<file path="src/rtl/timer.sv">
// Tenths-resolution BCD stopwatch / countdown timer with key-driven mode control
// and blinking point/LED status outputs.
//
// state | meaning
// IDLE  | stopped; display shows 00.0, the last count, or the reloaded preset
// UP    | counting up from 00.0 toward the preset P.0
// DOWN  | counting down from P.0 toward 00.0
// DONE  | target reached; count held until a key moves it on
module timer (
  input  logic       cnt_10hz,
  input  logic       rst_n,
  input  logic       clk_1hz,
  input  logic       cnt_2hz,
  input  logic       cnt_4hz,
  input  logic       en,
  input  logic       key0,
  input  logic       key1,
  input  logic       key2,
  input  logic       key4,
  input  logic       key5,
  input  logic       key6,
  input  logic [3:0] ten,
  input  logic [3:0] one,
  input  logic       pause,
  output logic [3:0] tens,
  output logic [3:0] ones,
  output logic [3:0] xiaoshu,
  output logic       point,
  output logic       led
);

  localparam logic [1:0] IDLE = 2'b00;
  localparam logic [1:0] UP   = 2'b01;
  localparam logic [1:0] DOWN = 2'b10;
  localparam logic [1:0] DONE = 2'b11;

  logic [1:0] mode;
  logic [5:0] key_q;
  logic [5:0] key_now;
  logic [5:0] press;
  logic       pause_int;
  logic [3:0] p_tens;
  logic [3:0] p_ones;
  logic [3:0] ten_c;
  logic [3:0] one_c;
  logic       preset_zero;
  logic       active;
  logic       running;
  logic [3:0] inc_t, inc_o, inc_x;
  logic [3:0] dec_t, dec_o, dec_x;

  // key bit order: {key6, key5, key4, key2, key1, key0}
  assign key_now     = {key6, key5, key4, key2, key1, key0};
  assign press       = key_q & ~key_now;
  assign ten_c       = (ten > 4'd9) ? 4'd9 : ten;
  assign one_c       = (one > 4'd9) ? 4'd9 : one;
  assign preset_zero = (ten_c == 4'd0) && (one_c == 4'd0);
  assign active      = (mode == UP) || (mode == DOWN);
  assign running     = active && en && !pause && !pause_int;

  always_comb begin
    inc_t = tens;
    inc_o = ones;
    inc_x = xiaoshu + 4'd1;
    if (xiaoshu == 4'd9) begin
      inc_x = 4'd0;
      inc_o = ones + 4'd1;
      if (ones == 4'd9) begin
        inc_o = 4'd0;
        inc_t = (tens == 4'd9) ? 4'd0 : tens + 4'd1;
      end
    end
  end

  always_comb begin
    dec_t = tens;
    dec_o = ones;
    dec_x = xiaoshu - 4'd1;
    if (xiaoshu == 4'd0) begin
      dec_x = 4'd9;
      dec_o = ones - 4'd1;
      if (ones == 4'd0) begin
        dec_o = 4'd9;
        dec_t = (tens == 4'd0) ? 4'd9 : tens - 4'd1;
      end
    end
  end

  always_ff @(posedge cnt_10hz or posedge rst_n) begin
    if (rst_n) begin
      mode      <= IDLE;
      key_q     <= 6'b111111;
      pause_int <= 1'b0;
      p_tens    <= 4'd0;
      p_ones    <= 4'd0;
      tens      <= 4'd0;
      ones      <= 4'd0;
      xiaoshu   <= 4'd0;
    end else if (en) begin
      key_q <= key_now;
      if (press[2]) begin
        mode      <= IDLE;
        pause_int <= 1'b0;
        tens      <= 4'd0;
        ones      <= 4'd0;
        xiaoshu   <= 4'd0;
      end else if (press[0]) begin
        mode      <= preset_zero ? DONE : UP;
        pause_int <= 1'b0;
        p_tens    <= ten_c;
        p_ones    <= one_c;
        tens      <= 4'd0;
        ones      <= 4'd0;
        xiaoshu   <= 4'd0;
      end else if (press[1]) begin
        mode      <= preset_zero ? DONE : DOWN;
        pause_int <= 1'b0;
        p_tens    <= ten_c;
        p_ones    <= one_c;
        tens      <= ten_c;
        ones      <= one_c;
        xiaoshu   <= 4'd0;
      end else if (press[3]) begin
        if (active) pause_int <= ~pause_int;
      end else if (press[4]) begin
        if (mode == IDLE) begin
          p_tens  <= ten_c;
          p_ones  <= one_c;
          tens    <= ten_c;
          ones    <= one_c;
          xiaoshu <= 4'd0;
        end
      end else if (press[5]) begin
        if (mode == DONE) mode <= IDLE;
      end else if (running) begin
        if (mode == UP) begin
          tens    <= inc_t;
          ones    <= inc_o;
          xiaoshu <= inc_x;
          if ({inc_t, inc_o, inc_x} == {p_tens, p_ones, 4'd0}) mode <= DONE;
        end else begin
          tens    <= dec_t;
          ones    <= dec_o;
          xiaoshu <= dec_x;
          if ({dec_t, dec_o, dec_x} == 12'h000) mode <= DONE;
        end
      end
    end
  end

  always_comb begin
    point = 1'b0;
    led   = 1'b0;
    case (mode)
      UP, DOWN: begin
        point = running ? 1'b1 : clk_1hz;
        led   = running ? 1'b0 : cnt_2hz;
      end
      DONE: begin
        point = 1'b1;
        led   = cnt_4hz;
      end
      default: begin
        point = 1'b0;
        led   = 1'b0;
      end
    endcase
  end

endmodule

</file>
<file path="config.mk">
export PLATFORM = ihp-sg13g2
export DESIGN_NAME = timer
export DESIGN_NICKNAME = d
export VERILOG_FILES = /design/src/rtl/timer.sv
export SDC_FILE = /design/constraint.sdc
export NUM_CORES = 1
export LEC_CHECK = 0
export BUFFER_PORTS_ARGS = -buffer_cell sg13g2_buf_4
export CORE_UTILIZATION = 37
export DETAILED_ROUTE_END_ITERATION = 16
export MAX_ROUTING_LAYER = Metal4
export SYNTH_ARGS = -nofsm -noshare
export SYNTH_HDL_FRONTEND = slang
export SYNTH_SLANG_ARGS = --single-unit
export TNS_END_PERCENT = 30
</file>
<file path="constraint.sdc">
create_clock -name cnt_10hz -period 1.64 [get_ports cnt_10hz]
set_input_delay 0.082 -clock cnt_10hz [delete_from_list [all_inputs] [get_ports cnt_10hz]]
set_output_delay 0.082 -clock cnt_10hz [all_outputs]
set_load 0.005 [all_outputs]
</file>
==> summary.txt, run 1 <==
Global routing
  – First-pass GRT wire length: 16300 µm
  – Vias in the first global route: 2690
  – Initial antenna violation count: 0
  – GRT Overall Usage: 9.35%
  – Largest net degree at the start of global routing: 9
  – Total grt overflow: 0

Timing
  – Max-slew violation count: 0
  – Clock Skews: 0.00543 ns
  – Minimum clock period: 1.54 ns
  – Setup total negative slack: 0 ns
  – Max-fanout violation count: 0
  – Unrepaired setup endpoints after global routing: no
  – Relative slew slack: 88.3%
  – Fin. Hold Viols: 0
  – Worst slew pin tran: between 0.2 and 0.3 ns
  – Final period util: 94.1%
  – # setup viols final: 0
  – FMAX: around 650 MHz
  – Setup ws final: roughly 0.097 ns

Detailed routing
  – WL final: 9900 µm
  – Metal2 WL: 4690 µm
  – Drt wl/cell: 24.6 µm
  – DRC: 0
  – DR WL Metal4: 415 µm
  – Vias per inst: 6.53
  – DR WL Metal3: 4790 µm
  – Via count of the routed design: 2626
  – DR iter-0 viols: between 100 and 150
  – Drt pass-1 iters: 4
  – Post-DRT Antenna Nets: 0

Critical path
  – Startpoint Class: flip-flop
  – Critical path peak fanout: 8
  – Crit path kind: flip-flop to flip-flop
  – Worst path arrival time: 1.64 ns
  – Cells on worst reg2reg path: 8
  – Crit path required time: 1.74 ns
  – CP Capture Type: flip-flop

Synthesis
  – Post-Synthesis Cell Area: 0.00440 mm²
  – Yosys Warn Count: 1
  – Synth Instances: 329
  – Syn Area/Cell: 13.4 µm²
  – Register bit count reported by yosys: 29
  – Syn nets: 350
  – Synth cell types: 30
  – Register area share after synthesis: 32.3%

Die
  – Initial Util: 38.3%
  – # rows: 28
  – Die height: 144 µm
  – Die Span X: 144 µm
  – CORE AREA: 0.0115 mm²
  – IO Count: 35
  – Die area: 0.0208 mm²
  – N_taps: 0

Clock network
  – Num CTS Buffers: 9
  – CTS tree: done
  – Root Driver: buf_4
  – H-tree levels: 3
  – Clk Latency, worst-skew pair: 0.22 ns
  – Clock net sink count: 29
  – Clk buf depth: 2
  – Worst-path clk slew: 0.03 ns

Power
  – Sw power: 1120 µW
  – Cell Int Power: 2100 µW
  – Power Total: 3220 µW
  – Max VDD drop: 13.7 mV
  – Gate power share: between 40% and 50%
  – LEAKAGE: 0.414 µW
  – Seq pwr share: 41.8%
  – PD cells: 614 mW/mm²
  – Switching part of the total: 34.7%
  – Clock Power Share: between 10% and 20%

Placement
  – Port Buf Inserts: 34
  – Post-DP Area: about 0.0051 mm²
  – HPWL Detailed: 7950 µm
  – DP Worst Slack: 0.102 ns
  – Final GP Congestion: 0.613
  – Cells after DPL: 387

Outcome
  – Status: finished, final reports clean

Worst hold path
  – Hold Crit Class: input port to flip-flop
  – Hold path cells: 2

Layout
  – Non-Filler Instances: about 400
  – Layout area overhead: 19.3%
  – Nets: ~420
  – Share of cells above drive strength 1: 13.2%
  – Design Area, Final: 0.00525 mm²
  – ANT cells: 0

Job
  – Max-cap violations: 0
-- critical path, cell delays in order, from the launching register on --
cell,delay [ns]
dfrbpq_1,0.20
buf_1,0.17
nand2b_1,0.14
nand4_1,0.13
a221oi_1,0.23
xor2_1,0.16
and3_1,0.16
a21oi_2,0.09
mux2_1,0.15
-- power by group through the flow --
stage / Sequential (µW) / Clock (µW) / Combinational [µW]
5_1_grt: 1370 / 424 / 1670
6_report: 1350 / 377 / 1500
2_1_floorplan: 1290 / 0 / 1030
4_1_cts: 1350 / 386 / 1490
3_5_place_dp: 1360 / 0 / 1480
3_3_place_gp: 1350 / 0 / 1470
-- per-layer routing --
| layer | track usage (%) | part of all wire (%) |
|---|---|---|
| Metal2 | 16.2 | 47 |
| Metal3 | 11.2 | 48 |
| Metal4 | 0 | 4.2 |
| Metal5 | - | 0 |
-- cells in the final DEF (no fill, tap or decap), types with 3 or more instances in the layout --
master     n
o21ai_1   37
nand2_1   27
and2_1     5
nand3_1   11
nand2b_1  12
or3_1      3
buf_4     43
nor3_1    17
xnor2_1   10
nor2_1    27
nor2b_1   13
nor4_1    14
nand3b_1   5
a21o_1     6
a221oi_1   7
buf_2      3
or2_1      5
mux2_1    19
inv_1     20
dfrbpq_1  28
buf_1     43
nand4_1    7
nor4_2     3
a22oi_1    8
a21oi_1   17
-- layout make-up --
type	count	area (µm²)
Inverter	17	92.5
Multi-Input combinational cell	263	2740
Fill cell	716	6230
Timing Repair Buffer	81	849
Clock buffer	9	131
Clock inverter	3	16.3
Sequential cell	29	1420
-- flip-flops by register name (all words and copies together), names as in the netlist --
register,flops
key_q,6
ones,4
p_ones,4
p_tens,4
tens,4
xiaoshu,4
mode,2
pause_int,1
-- cells in the mapped netlist (all sizes together) --
library cell  number  area (µm²)
o21ai             37         336
and3               2        25.4
nand4              7        76.2
nand2b            12         109
a22oi              8        86.8
mux2              19         345
and4               2        29.0
nand3b             5        63.5
a21oi             18         169
nor4              17         207
nand2             27         196
nor2              28         203
or2                5        45.4
a21o               6        76.2
or4                1        14.5
nor2b             14         127
or3                3        38.1
dfrbpq            29        1420
nor3              17         154
xor2               2        29.0
xnor2             10         145
a221oi             7         102
inv               17        92.5
nand3             11        99.8
buf               20         167
and2               5        45.4
-- stage by stage --
stage	hold WS, ns	utilization (%)
after floorplan	0.158	-
final	0.0245	45.7
after CTS	0.0122	45.3
after global routing	0.0113	45.7
after detailed placement	0.245	44.0
after global placement	0.242	44.0
-- what timing repair did --
action	in CTS	in global routing
endpoints found under the setup margin	0	3
hold endpoints to repair	0	1
hold buffers	0	1
gates resized for setup	0	4
setup buffers	0	2
-- final timing paths --
kind | slack, ns | startpoint | endpoint
setup / recovery | 0.1 | ones[1] | mode[0]
hold / removal | 0.02 | key4 | key_q[3]
setup reg to reg | 0.1 | ones[1] | mode[0]
hold reg to reg | 0.31 | key_q[4] | key_q[4]
max in group asynchronous | 1.01 | rst_n | key_q[4]
min in group asynchronous | 0.20 | rst_n | tens[0]
-- kinds of logic (layout without fill, tap and decap cells) --
kind of cell              Yosys count  count (layout)  synth area share (%)
and+or+nand+nor                   156             156                  32.6
xor gates and xnor gates           12              12                  3.96
buffers and inverters              37             110                  5.89
AOI/OAI and AO/OA                  76              76                  17.5
muxes                              19              19                  7.83
DFF                                29              29                  32.3
No activity file was read; power rests on OpenSTA's default activity.
==> inputs of run 2 (changes only) <==
Settings changed: PLACE_DENSITY_LB_ADDON set to 0.05, RECOVER_POWER set to 50.
==> summary.txt, run 2 (synthesis results as in run 1) <==
Power
  – Cell Int Power: between 2000 and 2500 µW
  – LEAKAGE: 0.406 µW
  – Seq pwr share: 41.5%
  – Sw power: between 1000 and 1500 µW
  – Switching part of the total: 35.4%
  – Max VDD drop: 7.13 mV
  – Clock Power Share: between 10% and 20%
  – Power Total: about 3200 µW
  – PD cells: just over 600 mW/mm²
  – Gate power share: 46.3%

Clock network
  – # Post-CTS Setup Buffers: 0
  – Clk buf depth: 2
  – Clock net sink count: 29
  – Root Driver: buf_4
  – Clk Latency, worst-skew pair: 0.23 ns
  – H-tree levels: 3
  – Worst-path clk slew: 0.04 ns
  – Num CTS Buffers: 9
  – CTS tree: done

Layout
  – Share of cells above drive strength 1: 12.8%
  – Design Area, Final: 0.00521 mm²
  – Most frequent cells in the layout: 41 x buf_4, 40 x buf_1, 37 x o21ai_1
  – ANT cells: 0
  – Flip-flop count of the largest register after layout: 6
  – Final core utilization: 45.4%
  – Nets: 418
  – Most flop-heavy register: key_q
  – Fill cells: roughly 760
  – Commonest non-fill, non-tap cell in the layout: buf_4
  – Layout area overhead: 18.4%
  – FF+latch area: 0.00142 mm²
  – Multi-input gate area: about 0.0027 mm²

Placement
  – HPWL Detailed: 8230 µm
  – Port Buf Inserts: 34
  – DP Worst Slack: approximately 0.10 ns
  – Final GP Congestion: 0.607
  – Post-DP Area: 0.00504 mm²

Detailed routing
  – Uppermost layer routed: Metal4
  – DR WL Metal4: 116 µm
  – DR WL Metal3: a little over 5000 µm
  – Via count of the routed design: 2557
  – Vias per inst: 6.42
  – Drt wl/cell: between 20 and 30 µm
  – DR iter-0 viols: 137
  – WL final: 10300 µm
  – Drt pass-1 iters: 4
  – Metal2 WL: 5100 µm
  – DRC: 0
  – Post-DRT Antenna Nets: 0

Timing
  – FMAX: 643 MHz
  – Setup total negative slack: 0 ns
  – Max-slew violation count: 0
  – # setup viols final: 0
  – Unrepaired setup endpoints after global routing: yes
  – Worst slew pin tran: 0.308 ns
  – Final period util: between 90% and 100%
  – Relative slew slack: approximately 88%
  – Clock Skews: 0.0103 ns
  – Setup ws final: ~0.085 ns
  – Minimum clock period: 1.55 ns
  – Fin. Hold Viols: 0
  – Max-fanout violation count: 0

Global routing
  – First-pass GRT wire length: about 16000 µm
  – GRT Overall Usage: 9.66%
  – Vias in the first global route: 2688
  – Largest net degree at the start of global routing: 9
  – Total grt overflow: 0
  – Initial antenna violation count: 0

Die
  – Die area: 0.0208 mm²
  – # rows: 28
  – N_taps: 0
  – CORE AREA: between 0.01 and 0.015 mm²
  – Die height: 144 µm
  – Initial Util: 38.3%
  – IO Count: 35
  – Die Span X: roughly 140 µm

Job
  – Max-cap violations: 0

Critical path
  – Crit path required time: 1.74 ns
  – CP Capture Type: flip-flop
  – Startpoint Class: flip-flop
  – Critical path peak fanout: 8
  – Crit path kind: flip-flop to flip-flop
  – Worst path arrival time: 1.66 ns

Worst hold path
  – Hold Crit Class: input port to flip-flop

Outcome
  – Status: finished, final reports clean
## run 2: power by group through the flow
stage	Clock, µW	Sequential, µW	Combinational [µW]
after CTS	403	1350	1490
after global routing	438	1380	1650
final	395	1350	1500
after detailed placement	0	1360	1480
after floorplan	0	1290	1030
after global placement	0	1360	1490
## run 2: final timing paths
kind                            start  endpoint  slack [ns]  cells after the start
setup / recovery           xiaoshu[3]   mode[1]        0.09                      7
hold / removal                   key5  key_q[4]        0.02                      2
setup reg to reg           xiaoshu[3]   mode[1]        0.09                      7
hold reg to reg              key_q[3]  key_q[3]        0.31                      2
max in group asynchronous       rst_n  key_q[2]        0.84                      4
min in group asynchronous       rst_n   ones[3]        0.34                      2
## run 2: metrics by stage
| step | instances | hold WS (ns) |
|---|---|---|
| 3_3_place_gp | 385 | 0.238 |
| 6_report | 398 | 0.0191 |
| 3_5_place_dp | 385 | 0.240 |
| 2_1_floorplan | 329 | 0.158 |
| 4_1_cts | 397 | 0.000979 |
| 5_1_grt | 398 | 0.00429 |
## run 2: worst max-delay path: stages, from the launching register on
cell and delay (ns):
dfrbpq_1 0.25, and4_2 0.24, nand3_1 0.21, mux2_1 0.18, mux2_1 0.14, nor4_2 0.17
a21oi_2 0.11, mux2_1 0.14
## run 2: per-layer routing
layer,GRT usage [%],vias up
Metal5,-,-
Metal4,0,0
Metal3,11.9,33
Metal2,16.3,1190
Metal1,-,1334
## run 2: cell type report
class                   count  share of cell area (%)
multi-input cells         263                    52.6
clock inverters             3                   0.313
repair buffers             77                    15.6
inverters                  17                    1.78
clock buffers               9                    2.51
flip-flops and latches     29                    27.3
## run 2: what timing repair did
item                                    CTS  global route
endpoints found under the setup margin    0            13
hold buffers                              0             1
resized for setup                         0             4
endpoints found under the hold margin     0             1
==> inputs of run 3 (changes only) <==
Settings changed: BUFFER_PORTS_ARGS -buffer_cell sg13g2_buf_4 to not set, CORE_UTILIZATION 37 to 50, DONT_BUFFER_PORTS set to 1, MAX_ROUTING_LAYER Metal4 to not set.
==> summary.txt, run 3 (synthesis results as in run 1) <==
Outcome
  – Status: finished, final reports clean

Detailed routing
  – Post-DRT Antenna Nets: 0
  – Drt wl/cell: 25.6 µm
  – Drt pass-1 iters: 4
  – Vias per inst: 6.62
  – DRC: 0
  – WL final: 9550 µm
  – Via count of the routed design: 2470
  – DR iter-0 viols: between 150 and 200

Global routing
  – Total grt overflow: 0
  – Initial antenna violation count: 0
  – First-pass GRT wire length: 15100 µm
  – Largest net degree at the start of global routing: 15
  – GRT Overall Usage: 8.25%
  – Vias in the first global route: roughly 2500

Critical path
  – Crit-path cells: and4_1 > nand3_1 > mux2_1 > mux2_1 > nor4_2 > a21oi_2 > mux2_1
  – Crit path kind: flip-flop to flip-flop
  – Slowest stage delay, CP: between 0.2 and 0.25 ns
  – CP max stage cell: dfrbpq_1
  – Reg-to-Reg Start: xiaoshu[3]
  – FF-to-FF setup slack: 0.1 ns
  – Crit path required time: around 1.7 ns
  – Cells on worst reg2reg path: 7
  – CP most frequent cell: mux2_1
  – Worst path arrival time: ~1.6 ns
  – Bufs and invs on worst path: 0
  – Startpoint Class: flip-flop
  – CP Capture Type: flip-flop
  – Kind of cell adding the most delay to the critical path: simple AND/OR/NAND/NOR gates
  – Reg2reg end: mode[0]
  – Critical path peak fanout: 6

Layout
  – ANT cells: 0
  – Flip-flop count of the largest register after layout: 6
  – Share of cells above drive strength 1: about 4.8%
  – Most flop-heavy register: key_q
  – Layout area overhead: 10.3%
  – Non-Filler Instances: about 370
  – Most frequent cells in the layout: 40 x buf_1, 37 x o21ai_1, 29 x dfrbpq_1
  – Commonest non-fill, non-tap cell in the layout: buf_1
  – Nets: about 390

Timing
  – Final period util: a little over nine tenths
  – Setup ws final: 0.0983 ns
  – # setup viols final: 0
  – Relative slew slack: 87.8%
  – Max-fanout violation count: 0
  – Fin. Hold Viols: 0
  – Worst slew pin tran: 0.305 ns
  – FMAX: approximately 650 MHz
  – Minimum clock period: 1.54 ns
  – Max-slew violation count: 0
  – Hold slack: between 0.02 and 0.025 ns
  – Setup total negative slack: 0 ns
  – Unrepaired setup endpoints after global routing: no
  – Clock Skews: 0.00335 ns

Placement
  – HPWL Detailed: 7610 µm
  – Port Buf Inserts: 0
  – Final GP Congestion: roughly 0.53
  – DP Worst Slack: roughly 0.12 ns
  – Cells after DPL: 353

Die
  – N_taps: 0
  – # rows: 24
  – Die Span X: between 100 and 150 µm
  – IO Count: 35
  – Die height: 129 µm
  – Die area: 0.0166 mm²
  – CORE AREA: about 0.0084 mm²
  – Initial Util: between 50% and 60%

Job
  – Max-cap violations: 0

Power
  – LEAKAGE: approximately 0.24 µW
  – Max VDD drop: 7.48 mV
  – PD cells: 639 mW/mm²
  – Power Total: 3100 µW

Worst hold path
  – Hold path cells: 2
  – Hold path endpoint: key_q[5]
  – Hold Crit Class: input port to flip-flop
  – Worst Hold Launch: key6

Clock network
  – Worst-path clk slew: 0.04 ns
  – H-tree levels: 3
  – Clk Latency, worst-skew pair: 0.21 ns
  – Clock net sink count: 29
  – Clk buf depth: 2
  – CTS tree: done
  – # Post-CTS Setup Buffers: 0
  – Root Driver: buf_4
  – Num CTS Buffers: 9
-- run 3: changes by cell type in the layout (fill, tap and decap cells not counted), sizes merged --
cell and change:
buf -31, dlygate4sd2 -1, dlygate4sd3 +7
-- run 3: per-layer routing --
metal   global-route usage [%]  vias to the layer above  routed length (µm)
Metal1                       -                     1285                   -
Metal2                    19.7                     1132                4760
Metal3                    13.9                       51                4590
Metal4                       0                        2                 186
Metal5                       0                        -                  12
-- run 3: what timing repair did --
item | 4_1_cts | 5_1_grt
endpoints found under the setup margin | 0 | 4
hold endpoints to repair | 5 | 5
hold buffers | 7 | 1
gates resized for setup | 0 | 3
-- run 3: layout make-up --
| type | count | area [µm²] |
|---|---|---|
| clock inverter | 3 | 16.3 |
| fill | 485 | 3590 |
| inverter | 17 | 94.3 |
| timing repair buffer | 52 | 463 |
| clock buffer | 9 | 131 |
| sequential | 29 | 1420 |
| multi-input combinational | 263 | 2730 |
-- run 3: power breakdown --
part           total (µW)  internal [µW]  switching (µW)
Sequential           1350           1200             149
Combinational        1380            598             780
Clock                 378            206             172
-- run 3: stage by stage --
step,instance area (µm²),utilization [%]
5_1_grt,4850,57.5
6_report,4850,57.5
3_3_place_gp,4570,54.1
3_5_place_dp,4570,54.1
4_1_cts,4830,57.2
2_1_floorplan,4400,-
-- run 3: worst max path at each step --
stage,from,endpoint,cells past startpoint
global route,mode[0],xiaoshu[1],8
global placement,ones[1],mode[1],9
detailed placement,ones[1],mode[0],9
finish,xiaoshu[3],mode[0],7
CTS,xiaoshu[3],mode[0],7
floorplan,ones[1],mode[1],8
